## config.mk

```make
export PLATFORM = asap7
export DESIGN_NAME = mem_load_unit
export DESIGN_NICKNAME = d
export VERILOG_FILES = /design/src/rtl/mem_load_unit_pkg.sv /design/src/rtl/load_extract.sv /design/src/rtl/mem_load_unit.sv
export SDC_FILE = /design/constraint.sdc
export NUM_CORES = 1
export LEC_CHECK = 0
export ABC_CLOCK_PERIOD_IN_PS = 250
export BUFFER_PORTS_ARGS = -buffer_cell BUFx2_ASAP7_75t_R
export CAP_MARGIN = 20
export CORE_AREA = 2 2 13.2 13.4
export CORNER = BC
export DETAILED_ROUTE_END_ITERATION = 7
export DIE_AREA = 0 0 15.2 15.4
export PLACE_DENSITY = 0.8
export SLEW_MARGIN = 20
export SYNTH_ARGS = -nofsm -noshare
export SYNTH_HDL_FRONTEND = slang
export SYNTH_SLANG_ARGS = --single-unit
```

## constraint.sdc

```tcl
# times in ps, capacitances in fF
create_clock -name clk -period 250 [get_ports clk]
set_clock_uncertainty 20 [all_clocks]
set_input_delay 37.5 -clock clk [delete_from_list [all_inputs] [get_ports clk]]
set_output_delay 37.5 -clock clk [all_outputs]
set_load 3 [all_outputs]
```

## src/rtl/mem_load_unit_pkg.sv

```systemverilog
// Shared definitions for the load unit: access-size encodings, FSM state
// encoding and the request alignment check used at acceptance time.
package mem_load_unit_pkg;

  // Access size encodings carried on ld_size
  localparam logic [1:0] SZ_BYTE = 2'b00;
  localparam logic [1:0] SZ_HALF = 2'b01;
  localparam logic [1:0] SZ_WORD = 2'b10;

  // Load unit control states
  typedef enum logic [1:0] {
    ST_IDLE = 2'b00,
    ST_REQ  = 2'b01,
    ST_RESP = 2'b10
  } lsu_state_e;

  // Returns 1 when a request cannot be issued: a half on an odd byte, a word
  // not on a 4-byte boundary, or the reserved size code.
  function automatic logic is_misaligned(input logic [1:0] size,
                                         input logic [1:0] addr_lo);
    logic bad;
    case (size)
      SZ_BYTE: bad = 1'b0;
      SZ_HALF: bad = addr_lo[0];
      SZ_WORD: bad = (addr_lo != 2'b00);
      default: bad = 1'b1;
    endcase
    return bad;
  endfunction

endpackage

```

## src/rtl/load_extract.sv

```systemverilog
// Lane extraction and sign/zero extension of a little-endian read word.
// Purely combinational; the caller guarantees the lane is legal for the size.
module load_extract
  import mem_load_unit_pkg::*;
(
  input  logic [31:0] rdata,
  input  logic [1:0]  lane,
  input  logic [1:0]  size,
  input  logic        uns,
  output logic [31:0] data
);

  logic [7:0]  byte_s;
  logic [15:0] half_s;

  // Pick the addressed byte and half-word lanes out of the read word
  always_comb begin
    byte_s = 8'h00;
    half_s = 16'h0000;
    case (lane)
      2'b00:   byte_s = rdata[7:0];
      2'b01:   byte_s = rdata[15:8];
      2'b10:   byte_s = rdata[23:16];
      2'b11:   byte_s = rdata[31:24];
      default: byte_s = 8'h00;
    endcase
    if (lane[1]) begin
      half_s = rdata[31:16];
    end else begin
      half_s = rdata[15:0];
    end
  end

  // Widen the selected lane; words pass through regardless of uns
  always_comb begin
    data = 32'h0000_0000;
    case (size)
      SZ_BYTE: begin
        if (uns) begin
          data = {24'h00_0000, byte_s};
        end else begin
          data = {{24{byte_s[7]}}, byte_s};
        end
      end
      SZ_HALF: begin
        if (uns) begin
          data = {16'h0000, half_s};
        end else begin
          data = {{16{half_s[15]}}, half_s};
        end
      end
      SZ_WORD: data = rdata;
      default: data = 32'h0000_0000;
    endcase
  end

endmodule

```

## src/rtl/mem_load_unit.sv

```systemverilog
// Load unit: accepts one load, issues a word-aligned memory read with a
// req/ack handshake, extends the addressed lane and holds the result for
// writeback. One load in flight; misalignment and memory timeout are
// reported as single-cycle pulses.
module mem_load_unit
  import mem_load_unit_pkg::*;
#(
  parameter int DATA_W  = 32,
  parameter int REG_W   = 5,
  parameter int TIMEOUT = 16
) (
  input  logic              clk,
  input  logic              rst,
  input  logic              ld_valid,
  output logic              ld_ready,
  input  logic [DATA_W-1:0] ld_addr,
  input  logic [1:0]        ld_size,
  input  logic              ld_unsigned,
  input  logic [REG_W-1:0]  ld_rd,
  output logic              mem_req,
  output logic [DATA_W-1:0] mem_addr,
  input  logic              mem_ack,
  input  logic [DATA_W-1:0] mem_rdata,
  output logic              wb_valid,
  output logic [DATA_W-1:0] wb_data,
  output logic [REG_W-1:0]  wb_rd,
  input  logic              wb_ready,
  output logic              misalign_err,
  output logic              timeout_err
);

  localparam int CNT_W = $clog2(TIMEOUT);
  localparam logic [CNT_W-1:0] CNT_LAST = CNT_W'(TIMEOUT - 1);
  localparam logic [CNT_W-1:0] CNT_ONE  = CNT_W'(1);

  lsu_state_e state_r;
  lsu_state_e state_nxt_s;

  // Request attributes captured at acceptance
  logic [1:0]       size_r;
  logic [1:0]       lane_r;
  logic             uns_r;
  logic [REG_W-1:0] rd_r;
  logic [CNT_W-1:0] cnt_r;

  // Single-cycle control strobes decoded from the current state
  logic             accept_s;
  logic             issue_s;
  logic             misalign_s;
  logic             ack_s;
  logic             timeout_s;
  logic             done_s;
  logic [DATA_W-1:0] ext_data_s;

  // Requests are only taken while idle; this depends on state alone
  assign ld_ready = (state_r == ST_IDLE);

  load_extract u_extract (
    .rdata (mem_rdata),
    .lane  (lane_r),
    .size  (size_r),
    .uns   (uns_r),
    .data  (ext_data_s)
  );

  // Control state register
  always_ff @(posedge clk or posedge rst) begin
    if (rst) begin
      state_r <= ST_IDLE;
    end else begin
      state_r <= state_nxt_s;
    end
  end

  // Next-state decode and per-cycle control strobes
  always_comb begin
    state_nxt_s = state_r;
    accept_s    = 1'b0;
    issue_s     = 1'b0;
    misalign_s  = 1'b0;
    ack_s       = 1'b0;
    timeout_s   = 1'b0;
    done_s      = 1'b0;
    case (state_r)
      ST_IDLE: begin
        if (ld_valid) begin
          accept_s = 1'b1;
          if (is_misaligned(ld_size, ld_addr[1:0])) begin
            misalign_s  = 1'b1;
            state_nxt_s = ST_IDLE;
          end else begin
            issue_s     = 1'b1;
            state_nxt_s = ST_REQ;
          end
        end else begin
          state_nxt_s = ST_IDLE;
        end
      end
      ST_REQ: begin
        // An ack on the last permitted cycle still completes the load
        if (mem_ack) begin
          ack_s       = 1'b1;
          state_nxt_s = ST_RESP;
        end else if (cnt_r == CNT_LAST) begin
          timeout_s   = 1'b1;
          state_nxt_s = ST_IDLE;
        end else begin
          state_nxt_s = ST_REQ;
        end
      end
      ST_RESP: begin
        if (wb_ready) begin
          done_s      = 1'b1;
          state_nxt_s = ST_IDLE;
        end else begin
          state_nxt_s = ST_RESP;
        end
      end
      default: begin
        state_nxt_s = ST_IDLE;
      end
    endcase
  end

  // Capture request attributes when a load is taken
  always_ff @(posedge clk or posedge rst) begin
    if (rst) begin
      size_r <= SZ_BYTE;
      lane_r <= 2'b00;
      uns_r  <= 1'b0;
      rd_r   <= '0;
    end else if (accept_s) begin
      size_r <= ld_size;
      lane_r <= ld_addr[1:0];
      uns_r  <= ld_unsigned;
      rd_r   <= ld_rd;
    end
  end

  // Memory request, aligned address and wait-cycle counter
  always_ff @(posedge clk or posedge rst) begin
    if (rst) begin
      mem_req  <= 1'b0;
      mem_addr <= '0;
      cnt_r    <= '0;
    end else begin
      if (issue_s) begin
        mem_req  <= 1'b1;
        mem_addr <= {ld_addr[DATA_W-1:2], 2'b00};
        cnt_r    <= '0;
      end else if (ack_s || timeout_s) begin
        mem_req  <= 1'b0;
      end else if (state_r == ST_REQ) begin
        cnt_r    <= cnt_r + CNT_ONE;
      end
    end
  end

  // Writeback holding registers: loaded on ack, released on wb_ready
  always_ff @(posedge clk or posedge rst) begin
    if (rst) begin
      wb_valid <= 1'b0;
      wb_data  <= '0;
      wb_rd    <= '0;
    end else begin
      if (ack_s) begin
        wb_valid <= 1'b1;
        wb_data  <= ext_data_s;
        wb_rd    <= rd_r;
      end else if (done_s) begin
        wb_valid <= 1'b0;
      end
    end
  end

  // Error pulses, each high for exactly the cycle after the event
  always_ff @(posedge clk or posedge rst) begin
    if (rst) begin
      misalign_err <= 1'b0;
      timeout_err  <= 1'b0;
    end else begin
      misalign_err <= misalign_s;
      timeout_err  <= timeout_s;
    end
  end

endmodule
```

## asap7_excerpts/config.mk

```make
# From asap7/config.mk (excerpt)
# The design's config.mk overrides what is set with ?=.
export DONT_USE_CELLS          = *x1p*_ASAP7* *xp*_ASAP7*
export DONT_USE_CELLS          += SDF* ICG*
export IO_PLACER_H             ?= M4
export IO_PLACER_V             ?= M5
export PLACE_DENSITY ?= 0.60
export MIN_ROUTING_LAYER       ?= M2
export MIN_CLK_ROUTING_LAYER   ?= M4
export MAX_ROUTING_LAYER       ?= M7
```

## asap7_excerpts/tech.lef

```lef
# From asap7/lef/asap7_tech_1x_201209.lef (excerpt)
LAYER M2
  TYPE ROUTING ;
  DIRECTION HORIZONTAL ;
  WIDTH 0.018 ;
  PITCH 0.045 0.036 ;
END M2
LAYER M3
  TYPE ROUTING ;
  DIRECTION VERTICAL ;
  PITCH 0.036 ;
  WIDTH 0.018 ;
END M3
LAYER M4
  TYPE ROUTING ;
  DIRECTION HORIZONTAL ;
  PITCH 0.048 ;
  WIDTH 0.024 ;
END M4
LAYER M5
  TYPE ROUTING ;
  DIRECTION VERTICAL ;
  PITCH 0.048 ;
  WIDTH 0.024 ;
END M5
LAYER M6
  TYPE ROUTING ;
  DIRECTION HORIZONTAL ;
  PITCH 0.064 ;
  WIDTH 0.032 ;
END M6
LAYER M7
  TYPE ROUTING ;
  DIRECTION VERTICAL ;
  PITCH 0.064 ;
  WIDTH 0.032 ;
  TYPE ROUTING ;
  DIRECTION VERTICAL ;
END M7
# From asap7/lef/asap7sc7p5t_28_R_1x_220121a.lef (excerpt)
SITE asap7sc7p5t
  CLASS CORE ;
  SIZE 0.054 BY 0.270 ;
END asap7sc7p5t
```

## asap7_excerpts/setRC.tcl

```tcl
# From asap7/setRC.tcl (excerpt)
# kohm/um and fF/um, for estimates until the routed wires are extracted.
set_layer_rc -layer M2 -resistance 4.62311E-02 -capacitance 1.84542E-01
set_layer_rc -layer M3 -resistance 3.63251E-02 -capacitance 1.53955E-01
set_layer_rc -layer M4 -resistance 2.03083E-02 -capacitance 1.89434E-01
set_layer_rc -layer M5 -resistance 1.93005E-02 -capacitance 1.71593E-01
set_layer_rc -layer M6 -resistance 1.18619E-02 -capacitance 1.76146E-01
set_layer_rc -layer M7 -resistance 1.25311E-02 -capacitance 1.47030E-01
set_wire_rc -signal -resistance 3.23151E-02 -capacitance 1.73323E-01
set_wire_rc -clock -resistance 5.13971E-02 -capacitance 1.44549E-01
```

## asap7_excerpts/cells.lib

```liberty
/* Parts of the Liberty data used for synthesis and timing (excerpt, values as in the source). It
   holds, for a selection of cell families, the type with the most instances after synthesis (run
   1). It also covers part of the worst setup path after synthesis (run 1). Delay tables are given
   for some arcs of that path, cut to the rows and columns near its slews and loads. Where several
   tables fit an arc's edges, the slowest sets its delay; tables that set no delay on this path are
   left out. Further tables are examples, with their first few index points only. Units and nominal
   conditions, the same in each file, are given once. Everything else is left out. */
/* asap7/lib/NLDM/asap7sc7p5t_AO_RVT_FF_nldm_211120.lib.gz */
library (asap7sc7p5t_AO_RVT_FF_nldm_211120) {
  delay_model : table_lookup;
  capacitive_load_unit (1,ff);
  leakage_power_unit : "1pW";
  time_unit : "1ps";
  voltage_unit : "1V";
  nom_temperature : 0;
  nom_voltage : 0.77;
  operating_conditions (PVT_0P77V_0C) {
    process : 1;
    temperature : 0;
    voltage : 0.77;
  }
  lu_table_template (delay_template_7x7_x1) {
    variable_1 : input_net_transition;
    variable_2 : total_output_net_capacitance;
  }
  cell (AO21x1_ASAP7_75t_R) {
    area : 0.08748;
    leakage_power () {
      value : 82.0151;
    }
    pin (Y) {
      direction : output;
      function : "(A1 * A2) + (B)";
    }
    pin (A1) {
      direction : input;
      capacitance : 0.620008;
    }
    pin (A2) {
      direction : input;
      capacitance : 0.634173;
    }
    pin (B) {
      direction : input;
      capacitance : 0.634463;
    }
  }
  cell (AO32x1_ASAP7_75t_R) {
    area : 0.11664;
    pin (Y) {
      direction : output;
      function : "(A1 * A2 * A3) + (B1 * B2)";
      timing () {
        related_pin : "B1";
        timing_sense : positive_unate;
        timing_type : combinational;
        when : "(A1 * A2 * !A3 * B2)";
        cell_fall (delay_template_7x7_x1) {
          index_1 ("5, 10");
          index_2 ("0.72, 1.44, 2.88");
          values ( \
            "20.4311, 22.8672, 26.9813", \
            "21.7358, 24.1981, 28.2935" \
          );
        }
      }
    }
    pin (A1) {
      direction : input;
      capacitance : 0.555933;
    }
    pin (A2) {
      direction : input;
      capacitance : 0.469737;
    }
    pin (A3) {
      direction : input;
      capacitance : 0.517448;
    }
    pin (B1) {
      direction : input;
      capacitance : 0.485909;
    }
    pin (B2) {
      direction : input;
      capacitance : 0.443089;
    }
  }
}
/* asap7/lib/NLDM/asap7sc7p5t_INVBUF_RVT_FF_nldm_220122.lib.gz */
library (asap7sc7p5t_INVBUF_RVT_FF_nldm_211120) {
  lu_table_template (delay_template_7x7_x1) {
    variable_1 : input_net_transition;
    variable_2 : total_output_net_capacitance;
  }
  cell (BUFx12f_ASAP7_75t_R) {
    area : 0.26244;
    pin (Y) {
      direction : output;
      function : "A";
      timing () {
        related_pin : "A";
        timing_sense : positive_unate;
        timing_type : combinational;
        cell_fall (delay_template_7x7_x1) {
          index_1 ("20, 40, 80");
          index_2 ("5.76, 11.52");
          values ( \
            "16.8647, 18.6264", \
            "21.2243, 23.0763", \
            "27.3667, 29.3252" \
          );
        }
      }
    }
    pin (A) {
      direction : input;
      capacitance : 2.60175;
    }
  }
  cell (BUFx2_ASAP7_75t_R) {
    area : 0.0729;
    leakage_power () {
      value : 86.9786;
    }
    pin (Y) {
      direction : output;
      function : "A";
    }
    pin (A) {
      direction : input;
      capacitance : 0.577042;
    }
  }
  cell (INVx1_ASAP7_75t_R) {
    area : 0.04374;
    leakage_power () {
      value : 32.6162;
    }
    pin (Y) {
      direction : output;
      function : "!A";
    }
    pin (A) {
      direction : input;
      capacitance : 0.683716;
    }
  }
}
/* asap7/lib/NLDM/asap7sc7p5t_OA_RVT_FF_nldm_211120.lib.gz */
library (asap7sc7p5t_OA_RVT_FF_nldm_211120) {
  lu_table_template (delay_template_7x7_x1) {
    variable_1 : input_net_transition;
    variable_2 : total_output_net_capacitance;
  }
  cell (OA211x2_ASAP7_75t_R) {
    area : 0.11664;
    pin (Y) {
      direction : output;
      function : "(A1 * B * C) + (A2 * B * C)";
      timing () {
        related_pin : "A2";
        timing_sense : positive_unate;
        timing_type : combinational;
        cell_fall (delay_template_7x7_x1) {
          index_1 ("5, 10, 20, 40");
          index_2 ("2.88, 5.76, 11.52, 23.04");
          values ( \
            "25.0591, 29.6048, 37.3094, 51.3001", \
            "26.3436, 30.8953, 38.6125, 52.609", \
            "29.4031, 33.9049, 41.622, 55.6125", \
            "35.0184, 39.5436, 47.3294, 61.2242" \
          );
        }
      }
    }
    pin (A1) {
      direction : input;
      capacitance : 0.541166;
    }
    pin (A2) {
      direction : input;
      capacitance : 0.570419;
    }
    pin (B) {
      direction : input;
      capacitance : 0.437017;
    }
    pin (C) {
      direction : input;
      capacitance : 0.447261;
    }
  }
  cell (OA21x2_ASAP7_75t_R) {
    area : 0.10206;
    leakage_power () {
      value : 118.393;
    }
    pin (Y) {
      direction : output;
      function : "(A1 * B) + (A2 * B)";
    }
    pin (A1) {
      direction : input;
      capacitance : 0.618357;
    }
    pin (A2) {
      direction : input;
      capacitance : 0.64849;
    }
    pin (B) {
      direction : input;
      capacitance : 0.636321;
    }
  }
}
/* asap7/lib/NLDM/asap7sc7p5t_SIMPLE_RVT_FF_nldm_211120.lib.gz */
library (asap7sc7p5t_SIMPLE_RVT_FF_nldm_250407) {
  lu_table_template (delay_template_7x7) {
    variable_1 : input_net_transition;
    variable_2 : total_output_net_capacitance;
  }
  cell (AND2x2_ASAP7_75t_R) {
    area : 0.08748;
    pin (Y) {
      direction : output;
      function : "(A * B)";
      timing () {
        related_pin : "A";
        timing_sense : positive_unate;
        timing_type : combinational;
        cell_fall (delay_template_7x7) {
          index_1 ("20, 40, 80");
          index_2 ("1.44, 2.88");
          values ( \
            "19.8157, 22.0731", \
            "25.0816, 27.4386", \
            "32.54, 35.0937" \
          );
        }
      }
    }
    pin (A) {
      direction : input;
      capacitance : 0.565527;
    }
    pin (B) {
      direction : input;
      capacitance : 0.577011;
    }
  }
  cell (OR2x6_ASAP7_75t_R) {
    area : 0.17496;
    pin (Y) {
      direction : output;
      function : "(A) + (B)";
      timing () {
        related_pin : "A";
        timing_sense : positive_unate;
        timing_type : combinational;
        cell_fall (delay_template_7x7) {
          index_1 ("5, 10");
          index_2 ("2.88, 5.76, 11.52");
          values ( \
            "18.0813, 20.1035, 23.3869", \
            "19.5916, 21.6089, 24.8936" \
          );
        }
      }
    }
    pin (A) {
      direction : input;
      capacitance : 1.11296;
    }
    pin (B) {
      direction : input;
      capacitance : 1.10821;
    }
  }
}
/* asap7/lib/NLDM/asap7sc7p5t_SEQ_RVT_FF_nldm_220123.lib */
library (asap7sc7p5t_SEQ_RVT_FF_nldm_220123) {
  lu_table_template (delay_template_7x7) {
    variable_1 : input_net_transition;
    variable_2 : total_output_net_capacitance;
  }
  power_lut_template (passive_power_template_7x1) {
    variable_1 : input_transition_time;
  }
  cell (DFFASRHQNx1_ASAP7_75t_R) {
    area : 0.37908;
    leakage_power () {
      value : 190.671;
    }
    pin (QN) {
      direction : output;
      function : "IQN";
      timing () {
        related_pin : "CLK";
        timing_sense : non_unate;
        timing_type : rising_edge;
        cell_fall (delay_template_7x7) {
          index_1 ("5, 10");
          index_2 ("2.88, 5.76");
          values ( \
            "46.7566, 56.3899", \
            "48.2945, 57.9249" \
          );
        }
      }
    }
    pin (CLK) {
      direction : input;
      capacitance : 0.503152;
      internal_power () {
        when : "(!D * !RESETN * !SETN * !QN)";
        rise_power (passive_power_template_7x1) {
          index_1 ("5, 10, 20");
          values ( \
            "0.3345, 0.32966, 0.324972" \
          );
        }
      }
    }
    pin (D) {
      direction : input;
      capacitance : 0.623429;
    }
    pin (RESETN) {
      direction : input;
      capacitance : 0.802909;
    }
    pin (SETN) {
      direction : input;
      capacitance : 1.16446;
    }
    ff (IQN,IQNN) {
      clear : "!SETN";
      clocked_on : "CLK";
      next_state : "!D";
      preset : "!RESETN";
    }
  }
}
```

* Yosys cells after proc, flatten, opt, wreduce, memory -nomap -nowiden *
Cells that the tools add are included.

word-level totals
  flip-flop bits (word level) = 87
  latch bits = 0
  memory bits (writable) = 0
  memory bits (read-only) = 0
  input bits = 77
  output and inout port bits = 74
  logic and storage cells = 71
  memories = 0

cells by class
  add/subtract/negate cells = 1
  $mul = 0
  div/mod/pow operators = 0
  order comparisons = 0
  equality and inequality tests = 11
  shifts and indexed selects = 0
  mux-type cells = 36
  bitwise operators = 0
  reduce and logical (&&, ||, !) cells = 10

operator list
  cell                                                              number
  32-bit one-hot mux with 3 select lines                            1
  32-bit two-way mux                                                2
  8-bit one-hot mux with 4 select lines                             1
  1-bit two-way mux                                                 23
  16-bit two-way mux                                                1
  4-bit two-way mux                                                 3
  2-bit == test (second input constant)                             5
  2-bit by 1-bit == test with 1-bit output (second input constant)  4
  2-bit logical NOT                                                 4
  2-bit nonzero test                                                4
  2-bit two-way mux                                                 3
  2-bit one-hot mux with 3 select lines                             1
  4-bit by 1-bit adder with 4-bit output (second input constant)    1
  4-bit == test (second input constant)                             1
  1-bit one-hot mux with 3 select lines                             1
  2-bit != test (second input constant)                             1
  2-bit AND reduction                                               1
  1-bit logical OR                                                  1

* Depth between registers and ports, before layout *
Gate-level depths: netlist (run 1).

  word-level depth = 9
  mapped depth = 7
  mapped depth without buffers = 5

* Hierarchy *
Synthesis (run 1) repeated with hierarchy kept, for this count alone.

second synthesis, totals
  cell total of the unflattened synthesis = 472
  area, all modules = 66.601 um2

by module, submodules not included
  module         times used  cells each  area an instance (um2)  seq. area each (um2)
  mem_load_unit  1           379         56.556                  32.980
  load_extract   1           93          10.046                  0.000

* Least setup slack after synthesis (run 1) *
OpenSTA, ideal clock, no wires.

  path type = flip-flop to flip-flop
  from = register lane_r[1]
  to = register wb_data[16]
  setup time = 5.2 ps
  arrival = 189.1 ps
  data required time = 224.8 ps
  path slack = 35.8 ps
  cell stages (with the launch flop) = 7
  path buffers = 1
  clock period less this slack = 214.2 ps
  cells stage by stage = DFFASRHQNx1 > AND2x2 > AO21x1 > AO32x1 > OA211x2 > BUFx12f > OR2x6

on the way
  longest elaborated chain between the ends = 4
  elaborated cells between the ends (all ways) = 9
  those cells by class = 3 x eq/ne; 5 x mux; 1 x reduce/logical

RTL lines
  what                                      RTL line              source
  start: declaration                        mem_load_unit.sv:41   logic [1:0] lane_r;
  start signal: assignment                  mem_load_unit.sv:134  lane_r <= ld_addr[1:0];
  2-bit == test (tied with other cells)     load_extract.sv:20    case (lane)
  8-bit one-hot mux with 4 select lines     load_extract.sv:20
  32-bit two-way mux                        load_extract.sv:39    if (uns) begin
  32-bit one-hot mux with 3 select lines *  load_extract.sv:37    case (size)
  end signal: assignment                    mem_load_unit.sv:168  wb_data <= ext_data_s;
  end: declaration                          mem_load_unit.sv:25   output logic [DATA_W-1:0] wb_data,

Mark *: on every way between the ends. The rest lies on a longest branch, timed or not.
A chain may end at the register's enable or synchronous reset.

* Final worst setup path (run 1) *
  from = register size_r[0]
  to = register wb_data[29]

on the way
  longest elaborated chain between the ends = 2
  elaborated cells between the ends (all ways) = 4
  those cells by class = 2 x eq/ne; 1 x mux; 1 x reduce/logical

RTL lines
  what                                      RTL line              source
  start: declaration                        mem_load_unit.sv:40   logic [1:0] size_r;
  start signal: assignment                  mem_load_unit.sv:133  size_r <= ld_size;
  2-bit == test (tied with other cells)     load_extract.sv:37
  32-bit one-hot mux with 3 select lines *  load_extract.sv:37

Marks and branches as above.

* The excerpt's cells in the synthesized netlist (run 1) *
instances and area
  cell type                      number  area (um2)
  DFFASRHQNx1                    87      32.980
  INVx1                          81      3.543
  AO21x1                         64      5.599
  OA21x2                         55      5.613
  BUFx2                          26      1.895
  AND2x2                         21      1.837
  OR2x6                          10      1.750
  OA211x2                        3       0.350
  AO32x1                         2       0.233
  BUFx12f                        1       0.262
  types not in the excerpt (13)  97      10.133
  all cells                      447     64.196

* Worst setup path after synthesis (run 1), arc by arc *
OpenSTA, ideal clock, no wires.

launch
  path type = flip-flop to flip-flop
  clock arrival at the launching flip-flop = 0.0 ps

arc by arc
  cell type    arc      edges       input slew (ps)  load capacitance (fF)  cell delay (ps)  arrival at the output (ps)
  DFFASRHQNx1  CLK->QN  rise->fall  0.0              5.22                   53.1             53.1
  AND2x2       A->Y     fall->fall  37.9             0.63                   23.2             76.3
  AO21x1       B->Y     fall->fall  6.4              1.04                   16.3             92.6
  AO32x1       B1->Y    fall->fall  9.0              2.31                   26.4             119.0
  OA211x2      A2->Y    fall->fall  16.3             6.04                   33.2             152.1
  BUFx12f      A->Y     fall->fall  22.5             11.12                  19.1             171.2
  OR2x6        A->Y     fall->fall  9.6              0.62                   17.9             189.1

at the end point
  arrival = 189.1 ps
  data required time = 224.8 ps
  path slack = 35.8 ps

==> flow_summary.json, run 1 <==
{
  "status": "complete, no violations",
  "die-width_um": 15.2,
  "relSlewSlack": 0.681,
  "routedWlPerCell_um": 2.02,
  "dieArea_sq_um": 234,
  "setup_tns_ps": 0,
  "final_cell_mix": "BUFx2 (253), DFFASRHQNx1 (87), TIEHIx1 (87)",
  "synth-simple-area-share": 0.145,
  "grt_use_m4": 0.0432,
  "final_common_cell": "BUFx2",
  "reg2reg_depth": 5,
  "route.detailed.drc": 0,
  "r2r_setup_slack_ps": 25,
  "grt_use_m2": 0.192,
  "min-delay-path-class": "primary input to flop",
  "crit_family": "simple AND/OR/NAND/NOR gates",
  "cp.arrival_ps": 239,
  "r2r_end": "wb_data[29]",
  "drt_iter0_drc": 185,
  "area_growth_pct": 39.3,
  "rows": 41,
  "start_util": 0.521,
  "fin_crit_sh": 0.901,
  "setup_viol": 0,
  "worst_slew_pin_slew_ps": 102,
  "synth_compound_area_frac": 0.250,
  "cts_buffer_depth": 2,
  "grt.total_usage": 0.0896,
  "drive_gt1_frac": 0.494,
  "post-cts-setup-buffers": 0,
  "drv_cap": 0,
  "worstHoldEndpoint": "wb_data[0]",
  "worst_setup_path_end_kind": "flop",
  "hold_violations": 0,
  "cts_inserted_buffers": 9,
  "synth_warnings": 1,
  "final_nets": 859,
  "cts-root-buf": "BUFx4",
  "critical_path_buf_inv_count": 1,
  "synth_cells": 447,
  "fmax_mhz": 4440,
  "path_clk_slew_ps": 20,
  "crit_chain": "INVx1 > AND2x2 > AND2x2 > OA211x2 > OR2x2",
  "postCtsHoldBufs": 102,
  "n_antenna_cell": 0,
  "ir_worst_vdd_uv": 14700,
  "busiest_layer": "M2",
  "vias": 5494,
  "required_ps": 264,
  "synth_comb_area_leader": "compound AO/OA/AOI/OAI gates",
  "fin_ws_ps": 24.7,
  "fin_crit_ps": 225,
  "crit_fanout": 16,
  "postRouteAntennaNets": 0,
  "synthDistinctLibCells": 23,
  "ios": 151,
  "min-delay-start": "mem_rdata[0]",
  "grt_pass1_wl_mm": 2.73,
  "dpl-instance-area_sq_um": 80.3,
  "path_class": "flop to flop",
  "ys_seq_area_frac": 0.514,
  "slowest_delay_ps": 49,
  "grt-ovfl-total": 0,
  "ctsResizeCount": 0,
  "rsz0062_at_grt": "no",
  "grt_pass1_vias": 5303,
  "clkLatencyLatePin_ps": 47,
  "cts_tree": "done",
  "r2r_start": "size_r[0]",
  "nFillCells": 635,
  "synth-seq-cells": 87,
  "routed_wl_mm": 1.76,
  "globalRoutem3Util": 0.177,
  "fp.coreArea_sq_um": 123,
  "first_pass_iters": 4,
  "syn_area_sq_um": 64.2,
  "htree_levels": 3,
  "synthAdderAreaFrac": 0,
  "viasPerCell": 6.32,
  "die-height_um": 15.4,
  "p_leak_nw": 44.5,
  "grt_max_degree": 49,
  "hold_depth": 3,
  "portBuffers": 148,
  "cts_sinks": 87,
  "dp_hpwl_mm": 1.26,
  "synth_xor_area_frac": 0,
  "path_common_cell": "AND2x2",
  "routabilityCongestion": 0.566,
  "dp_slack_ps": 30.0,
  "syn_area_per_cell_sq_um": 0.144,
  "drv_slew": 0,
  "powerDensity_nw_per_um2": 29100,
  "startpoint_type": "flop",
  "slowest_stage": "DFFASRHQNx1",
  "final_area_sq_um": 89.4
}
[synth_stat cells]
master / n / area, sq um
AOI21x1: 3 / 0.350
OR2x2: 11 / 0.962
AO222x2: 7 / 1.22
AND3x1: 21 / 1.84
INVx2: 1 / 0.0583
TIEHIx1: 1 / 0.0437
OA21x2: 55 / 5.61
BUFx2: 26 / 1.90
AO32x1: 2 / 0.233
OR2x6: 10 / 1.75
OAI21x1: 2 / 0.233
TIELOx1: 1 / 0.0437
NAND2x1: 24 / 2.10
AO21x1: 64 / 5.60
AND2x2: 21 / 1.84
BUFx12f: 1 / 0.262
INVx1: 81 / 3.54
OR3x1: 7 / 0.612
OR4x1: 2 / 0.204
AOI22x1: 16 / 2.33
AO22x1: 1 / 0.131
DFFASRHQNx1: 87 / 33.0
OA211x2: 3 / 0.350
[area by class of cell]
class / count / area (sq um) / area share
tie cells: 89 / 3.89 / 0.0435
flip-flops and latches: 87 / 33.0 / 0.369
clock inverters: 2 / 0.175 / 0.00196
multi-input cells: 249 / 25.4 / 0.284
repair buffers: 264 / 19.5 / 0.218
inverters: 82 / 3.62 / 0.0404
well taps: 82 / 2.39 / 0.0267
clock buffers: 14 / 1.49 / 0.0166
[per-layer routing]
layer  share of wire  wire length [um]
M7                 0                 0
M2              0.33               587
M4              0.16               274
M6                 0                 0
M3              0.47               824
M5             0.041                72
[worst max path at each step]
stage,from,endpoint,cells past startpoint
floorplan,rst,cnt_r[0],1
global placement,size_r[0],wb_data[21],5
detailed placement,size_r[0],wb_data[18],5
CTS,size_r[0],wb_data[18],5
global route,size_r[0],wb_data[29],5
finish,size_r[0],wb_data[29],5
[stage by stage]
step | hold WS (ps) | std cells | power [mW] | utilization
after global placement | 18.6 | 751 | 2.25 | 0.652
after detailed placement | 18.7 | 751 | 2.26 | 0.652
final | 2.58 | 869 | 2.60 | 0.726
after CTS | 1.80 | 869 | 2.61 | 0.726
after floorplan | 17.2 | 534 | 1.93 | -
after global routing | 0.0261 | 869 | 2.69 | 0.726
[registers in the layout, summed over array words and instances, names as in the netlist]
| name | count |
|---|---|
| wb_data | 32 |
| mem_addr | 30 |
| rd_r | 5 |
| wb_rd | 5 |
| cnt_r | 4 |
| lane_r | 2 |
| size_r | 2 |
| state_r | 2 |
| mem_req | 1 |
| misalign_err | 1 |
| timeout_err | 1 |
| uns_r | 1 |
| wb_valid | 1 |
[worst min-delay path, delay by kind of cell]
family / cells / cell delay, ps
buf+inv: 1 / 11
compound gates: 2 / 36
[cell families after synthesis]
logic type,count (synthesis)
AO/OA/AOI/OAI,153
buffers and inverters,109
AND/OR/NAND/NOR,96
flip-flops,87
other,2
[report_power, final]
group	switching, mW	total, mW	internal (mW)
registers	0.119	0.940	0.821
clock network	0.176	0.319	0.143
logic	0.664	1.35	0.682
No activity file was read; power rests on OpenSTA's default activity.
==> run 2, diff against run 1 <==
- CAP_MARGIN: 20 -> default
- CORE_AREA: 2 2 13.2 13.4 -> 2 2 13.1 13.3
- CTS_BUF_LIST: default -> BUFx2_ASAP7_75t_R BUFx4_ASAP7_75t_R BUFx8_ASAP7_75t_R
- DIE_AREA: 0 0 15.2 15.4 -> 0 0 15.1 15.3
- PLACE_DENSITY: 0.8 -> 0.82
- SLEW_MARGIN: 20 -> default
==> run 2 against run 1 <==
  * Design area decreased by 0.39%
  * Via count up 0.91%
  * Cell count down 0.35%
  * Total power shrank 0.93%
==> flow_summary.json, run 2 (synthesis gave the netlist of run 1 again) <==
{
  "routed_wl_mm": 1.73,
  "powerDensity_nw_per_um2": 29000,
  "first_pass_iters": 4,
  "cp.arrival_ps": 241,
  "dieArea_sq_um": 231,
  "fin_crit_sh": 0.903,
  "globalRoutem3Util": 0.177,
  "rows": 41,
  "startpoint_type": "flop",
  "largest_register_ffs": 32,
  "grt-ovfl-total": 0,
  "dp_cells": 748,
  "ctsResizeCount": 0,
  "cts_inserted_buffers": 9,
  "required_ps": 265,
  "grt_pass1_wl_mm": 2.69,
  "slowest_delay_ps": 50,
  "ir_worst_vdd_uv": 16300,
  "crit_fanout": 16,
  "min-delay-path-class": "primary input to asynchronous set/reset pin",
  "fin_crit_ps": 226,
  "cts_tree": "done",
  "fin_util": 0.730,
  "area_growth_pct": 38.7,
  "power_frac_comb": 0.519,
  "post-cts-setup-buffers": 0,
  "switching_share": 0.373,
  "dp_hpwl_mm": 1.21,
  "grt_use_m2": 0.189,
  "dp_slack_ps": 28.9,
  "r2r_setup_slack_ps": 24,
  "drv_cap": 0,
  "die-width_um": 15.1,
  "n_antenna_cell": 0,
  "fp.coreArea_sq_um": 122,
  "worst_setup_path_end_kind": "flop",
  "stdcell_count": 866,
  "routedWlPerCell_um": 2.00,
  "htree_levels": 3,
  "worst_slew_pin_slew_ps": 225,
  "reg.largest.list": "wb_data x32, mem_addr x30",
  "portBuffers": 148,
  "path_clk_slew_ps": 19,
  "power_mw": 2.58,
  "fin_ws_ps": 24.1,
  "crit_family": "simple AND/OR/NAND/NOR gates",
  "critical_path_buf_inv_count": 1,
  "routabilityCongestion": 0.547,
  "p_int_mw": 1.62,
  "path_common_cell": "AND2x2",
  "cts_buffer_depth": 2,
  "grt_use_m4": 0.0475,
  "grt.total_usage": 0.0892,
  "status": "complete, no violations",
  "final_nets": 856,
  "grt_max_degree": 88,
  "p_switching_mw": 0.963,
  "whs_ps": 1.22,
  "final_common_cell": "BUFx2",
  "drt_iter0_drc": 114,
  "postRouteAntennaNets": 0,
  "cts-root-buf": "BUFx4",
  "cts_sinks": 87,
  "crit_chain": "INVx1 > AND2x2 > AND2x2 > OA211x2 > OR2x6",
  "slowest_stage": "DFFASRHQNx1",
  "p_leak_nw": 44.2,
  "clkLatencyLatePin_ps": 48,
  "start_util": 0.526,
  "setup_tns_ps": 0,
  "route.detailed.drc": 0,
  "viasPerCell": 6.40,
  "vias": 5544,
  "busiest_layer": "M2",
  "ios": 151,
  "dpl-instance-area_sq_um": 80.1,
  "drv_slew": 0,
  "postCtsHoldBufs": 100,
  "fmax_mhz": 4430,
  "path_class": "flop to flop",
  "setup_viol": 0,
  "final_area_sq_um": 89.1,
  "hold_violations": 0,
  "relSlewSlack": 0.296,
  "drive_gt1_frac": 0.492,
  "grt_pass1_vias": 5199,
  "die-height_um": 15.3,
  "rsz0062_at_grt": "no",
  "clockPowerShare": 0.116,
  "final_cell_mix": "BUFx2 (250), DFFASRHQNx1 (87), TIEHIx1 (87)",
  "seqPwrFrac": 0.365,
  "regMostFlops": "wb_data"
}
-- run 2: cell types whose count changed in the layout (fill, tap and decap cells not counted), sizes merged --
cell / delta
BUF: -7
INV: +4
-- run 2: cell type report --
cell class / count / area, sq um
timing repair buffer: 261 / 19.3
multi-input combinational: 249 / 25.4
tap: 82 / 2.39
tie: 89 / 3.89
inverter: 82 / 3.62
clock buffer: 10 / 1.09
clock inverter: 6 / 0.423
sequential: 87 / 33.0
fill: 613 / 32.9
-- run 2: worst paths after layout --
kind | from | endpoint | cells past startpoint
hold reg to reg | wb_data[12] | wb_data[12] | 1
hold / removal | rst | rd_r[3] | 5
setup / recovery | size_r[0] | wb_data[16] | 5
min in group clk | mem_rdata[0] | wb_data[0] | 3
max in group asynchronous | rst | wb_data[31] | 5
setup reg to reg | size_r[0] | wb_data[16] | 5
-- run 2: per-layer routing --
metal	vias to the layer above	routed length (um)	part of all wire
M1	2038	-	-
M2	2958	583	0.34
M3	475	806	0.47
M4	69	274	0.16
M5	4	64	0.037
M6	0	3	0.0017
M7	-	0	0
-- run 2: power groups by stage --
stage	Sequential, mW	Clock (mW)	Combinational (mW)
finish	0.943	0.298	1.34
global route	0.953	0.315	1.40
CTS	0.942	0.299	1.34
detailed placement	0.957	0	1.30
global placement	0.953	0	1.29
floorplan	0.946	0	0.981
-- run 2: tightest hold or removal path, delay by kind of cell --
kind,cells,cell delay (ps)
buffers and inverters,5,57
==> run 3, diff against run 2 <==
- CORE_AREA: 2 2 13.1 13.3 -> 2 2 13.2 13.4
- DIE_AREA: 0 0 15.1 15.3 -> 0 0 15.2 15.4
- SYNTH_HIERARCHICAL: default -> 1
- SYNTH_MINIMUM_KEEP_SIZE: default -> 0
==> run 3 against run 2 <==
  * The run now ends with hold timing unresolved
  * Area after synthesis grew 3.7%
  * Combinational power is essentially flat
  * Worst hold slack worse by 4.7 ps
  * Via count fell by 0.45%
  * Maximum frequency decreased by 4.9%
  * Register-to-register slack got worse by 12 ps
  * Sequential cell count stayed put
  * Cell count unchanged
  * Clock power about the same
  * Total power up 1.2%
  * Critical endpoint is now wb_data[21]
  * Largest cell class unchanged
==> flow_summary.json, run 3 <==
{
  "status": "finished with violations",
  "failed_checks": "hold timing",
  "cts_buffer_depth": 2,
  "fin_crit_sh": 0.950,
  "ctsResizeCount": 0,
  "syn_area_per_cell_sq_um": 0.141,
  "fin_util": 0.723,
  "slowest_delay_ps": 48,
  "yosysTopAreaCellShare": 0.495,
  "rows": 41,
  "ir_worst_vdd_uv": 14600,
  "synth_xor_area_frac": 0,
  "dieArea_sq_um": 234,
  "cts_sinks": 87,
  "final_common_cell": "BUFx2",
  "first_pass_iters": 4,
  "startpoint_type": "flop",
  "min-delay-path-class": "primary input to asynchronous set/reset pin",
  "portBuffers": 148,
  "drive_gt1_frac": 0.513,
  "viasPerCell": 6.37,
  "fp.coreArea_sq_um": 123,
  "clkLatencyLatePin_ps": 48,
  "synthMostInstantiatedCell": "INVx1",
  "synthAdderAreaFrac": 0,
  "fin_crit_ps": 238,
  "dp_hpwl_mm": 1.26,
  "synth-seq-cells": 87,
  "vias": 5519,
  "die-height_um": 15.4,
  "path_common_cell": "INVx1",
  "path_clk_slew_ps": 21,
  "drt_iter0_drc": 123,
  "route.detailed.drc": 0,
  "ys_seq_area_frac": 0.495,
  "setup_tns_ps": 0,
  "grt.total_usage": 0.0892,
  "critical_path_buf_inv_count": 2,
  "grt_max_degree": 88,
  "ios": 151,
  "area_growth_pct": 33.6,
  "worst_slew_pin_slew_ps": 168,
  "grt_pass1_vias": 5241,
  "cts-root-buf": "BUFx4",
  "synth_cells": 472,
  "relSlewSlack": 0.476,
  "rsz0062_at_grt": "no",
  "final_nets": 857,
  "syn_area_sq_um": 66.6,
  "fmax_mhz": 4210,
  "ys_async_sr_fraction": 1.00,
  "largest_register_ffs": 32,
  "drv_cap": 0,
  "regMostFlops": "wb_data",
  "synth_commonest_cells": "INVx1 (89), DFFASRHQNx1 (87), OA21x2 (78), NAND2x1 (49), OR2x2 (32)",
  "grt_pass1_wl_mm": 2.71,
  "wl_m2_um": 515,
  "setup_viol": 0,
  "n_antenna_cell": 0,
  "wl_m3_um": 891,
  "htree_levels": 3,
  "path_class": "flop to flop",
  "start_util": 0.541,
  "hold_violations": 3,
  "routabilityCongestion": 0.581,
  "wl_m4_um": 185,
  "slowest_stage": "AO22x2",
  "yosys.area.top_type": "DFFASRHQNx1",
  "die-width_um": 15.2,
  "reg.largest.list": "wb_data x32, mem_addr x30",
  "synth-main-ff-cell": "DFFASRHQNx1",
  "crit_family": "compound AO/OA/AOI/OAI gates",
  "cts_inserted_buffers": 9,
  "routedWlPerCell_um": 2.01,
  "worst_setup_path_end_kind": "flop",
  "whs_ps": -3.44,
  "synth-simple-area-share": 0.153,
  "synth_area_leaders": "DFFASRHQNx1 (50%), OA21x2 (12%), NAND2x1 (6.4%)",
  "postRouteAntennaNets": 0,
  "required_ps": 265,
  "cp.arrival_ps": 252,
  "final_cell_mix": "BUFx2 (230), INVx1 (88), DFFASRHQNx1 (87), TIEHIx1 (87), OA21x2 (78)",
  "crit_chain": "INVx1 > INVx1 > AND3x1 > AO22x2 > AO221x1 > OA21x2",
  "crit_fanout": 25,
  "synth_comb_area_leader": "compound AO/OA/AOI/OAI gates",
  "synth_warnings": 33,
  "r2r_setup_slack_ps": 12,
  "synth_compound_area_frac": 0.244,
  "routed_wl_mm": 1.74,
  "synthDistinctLibCells": 28,
  "powerDensity_nw_per_um2": 29300,
  "p_leak_nw": 44.0,
  "cts_tree": "done",
  "drv_slew": 0,
  "grt-ovfl-total": 0
}
==> run 3: changes by cell type after synthesis, moves of 4 or more <==
cell / previous run / this run
AND3x1: 21 / 4
AO21x1: 64 / 24
AO221x1: 0 / 17
AO22x1: 1 / 7
AOI22x1: 16 / 0
BUFx2: 26 / 12
BUFx3: 0 / 12
BUFx6f: 0 / 4
INVx1: 81 / 89
NAND2x1: 24 / 49
OA21x2: 55 / 78
OR2x2: 11 / 32
OR2x6: 10 / 0
==> run 3: worst register-to-register path: cells and delay by family (launching register included) <==
kind | cells | stage delay, ps
AO/OA/AOI/OAI | 3 | 99
buffers and inverters | 2 | 27
flip-flops | 1 | 47
AND/OR/NAND/NOR | 1 | 33
==> run 3: repair_timing <==
action,in CTS,in global routing
setup buffers,0,0
hold buffers,76,6
hold endpoints to repair,93,6
setup endpoints to repair,0,0
==> run 3: logic make-up (layout without fill, tap and decap cells) <==
group                  count (synthesis)  in the layout
other                                  2             89
AOI/OAI and AO/OA                    146            146
and+or+nand+nor                      115            115
DFF                                   87             87
buffers and inverters                122            347
==> run 3: stage by stage <==
stage               setup slack [ps]  hold WS [ps]  instance area (sq um)  total power [mW]  instances
floorplan                       34.3          12.8                   70.4              1.97        559
global placement                24.5          21.6                   81.5              2.27        769
detailed placement              20.7          22.9                   81.5              2.29        769
CTS                             17.1        0.0222                   88.6              2.61        860
global route                    5.48        0.0906                   89.0              2.70        866
finish                          12.4         -3.44                   89.0              2.61        866
==> run 3: worst paths after layout <==
kind,cells past startpoint,start,to
setup / recovery,6,size_r[0],wb_data[21]
hold / removal,4,rst,mem_addr[7]
setup reg to reg,6,size_r[0],wb_data[21]
hold reg to reg,1,cnt_r[3],cnt_r[3]
max in group asynchronous,4,rst,timeout_err
min in group clk,3,mem_rdata[10],wb_data[10]
==> run 3: layer usage <==
| metal | vias to the layer above | share of wire | GRT usage |
|---|---|---|---|
| M3 | 456 | 0.51 | 0.190 |
| M5 | 0 | 0.085 | 0.0498 |
| M1 | 2052 | - | - |
| M2 | 2883 | 0.30 | 0.172 |
| M4 | 128 | 0.11 | 0.0253 |
| M6 | 0 | 0 | 0 |
| M7 | - | 0 | 0 |
==> run 3: final cells by class <==
class / instances / area, sq um
tie: 89 / 3.89
timing repair buffer: 240 / 17.7
tap: 82 / 2.39
inverter: 92 / 4.08
sequential: 87 / 33.0
fill: 603 / 34.1
multi-input combinational: 261 / 26.4
clock inverter: 5 / 0.408
clock buffer: 10 / 1.09
==> run 3: power by group <==
part / switching (mW) / leakage [nW] / internal (mW)
Sequential: 0.148 / 10.5 / 0.841
Clock: 0.184 / 1.13 / 0.116
Combinational: 0.662 / 32.4 / 0.661
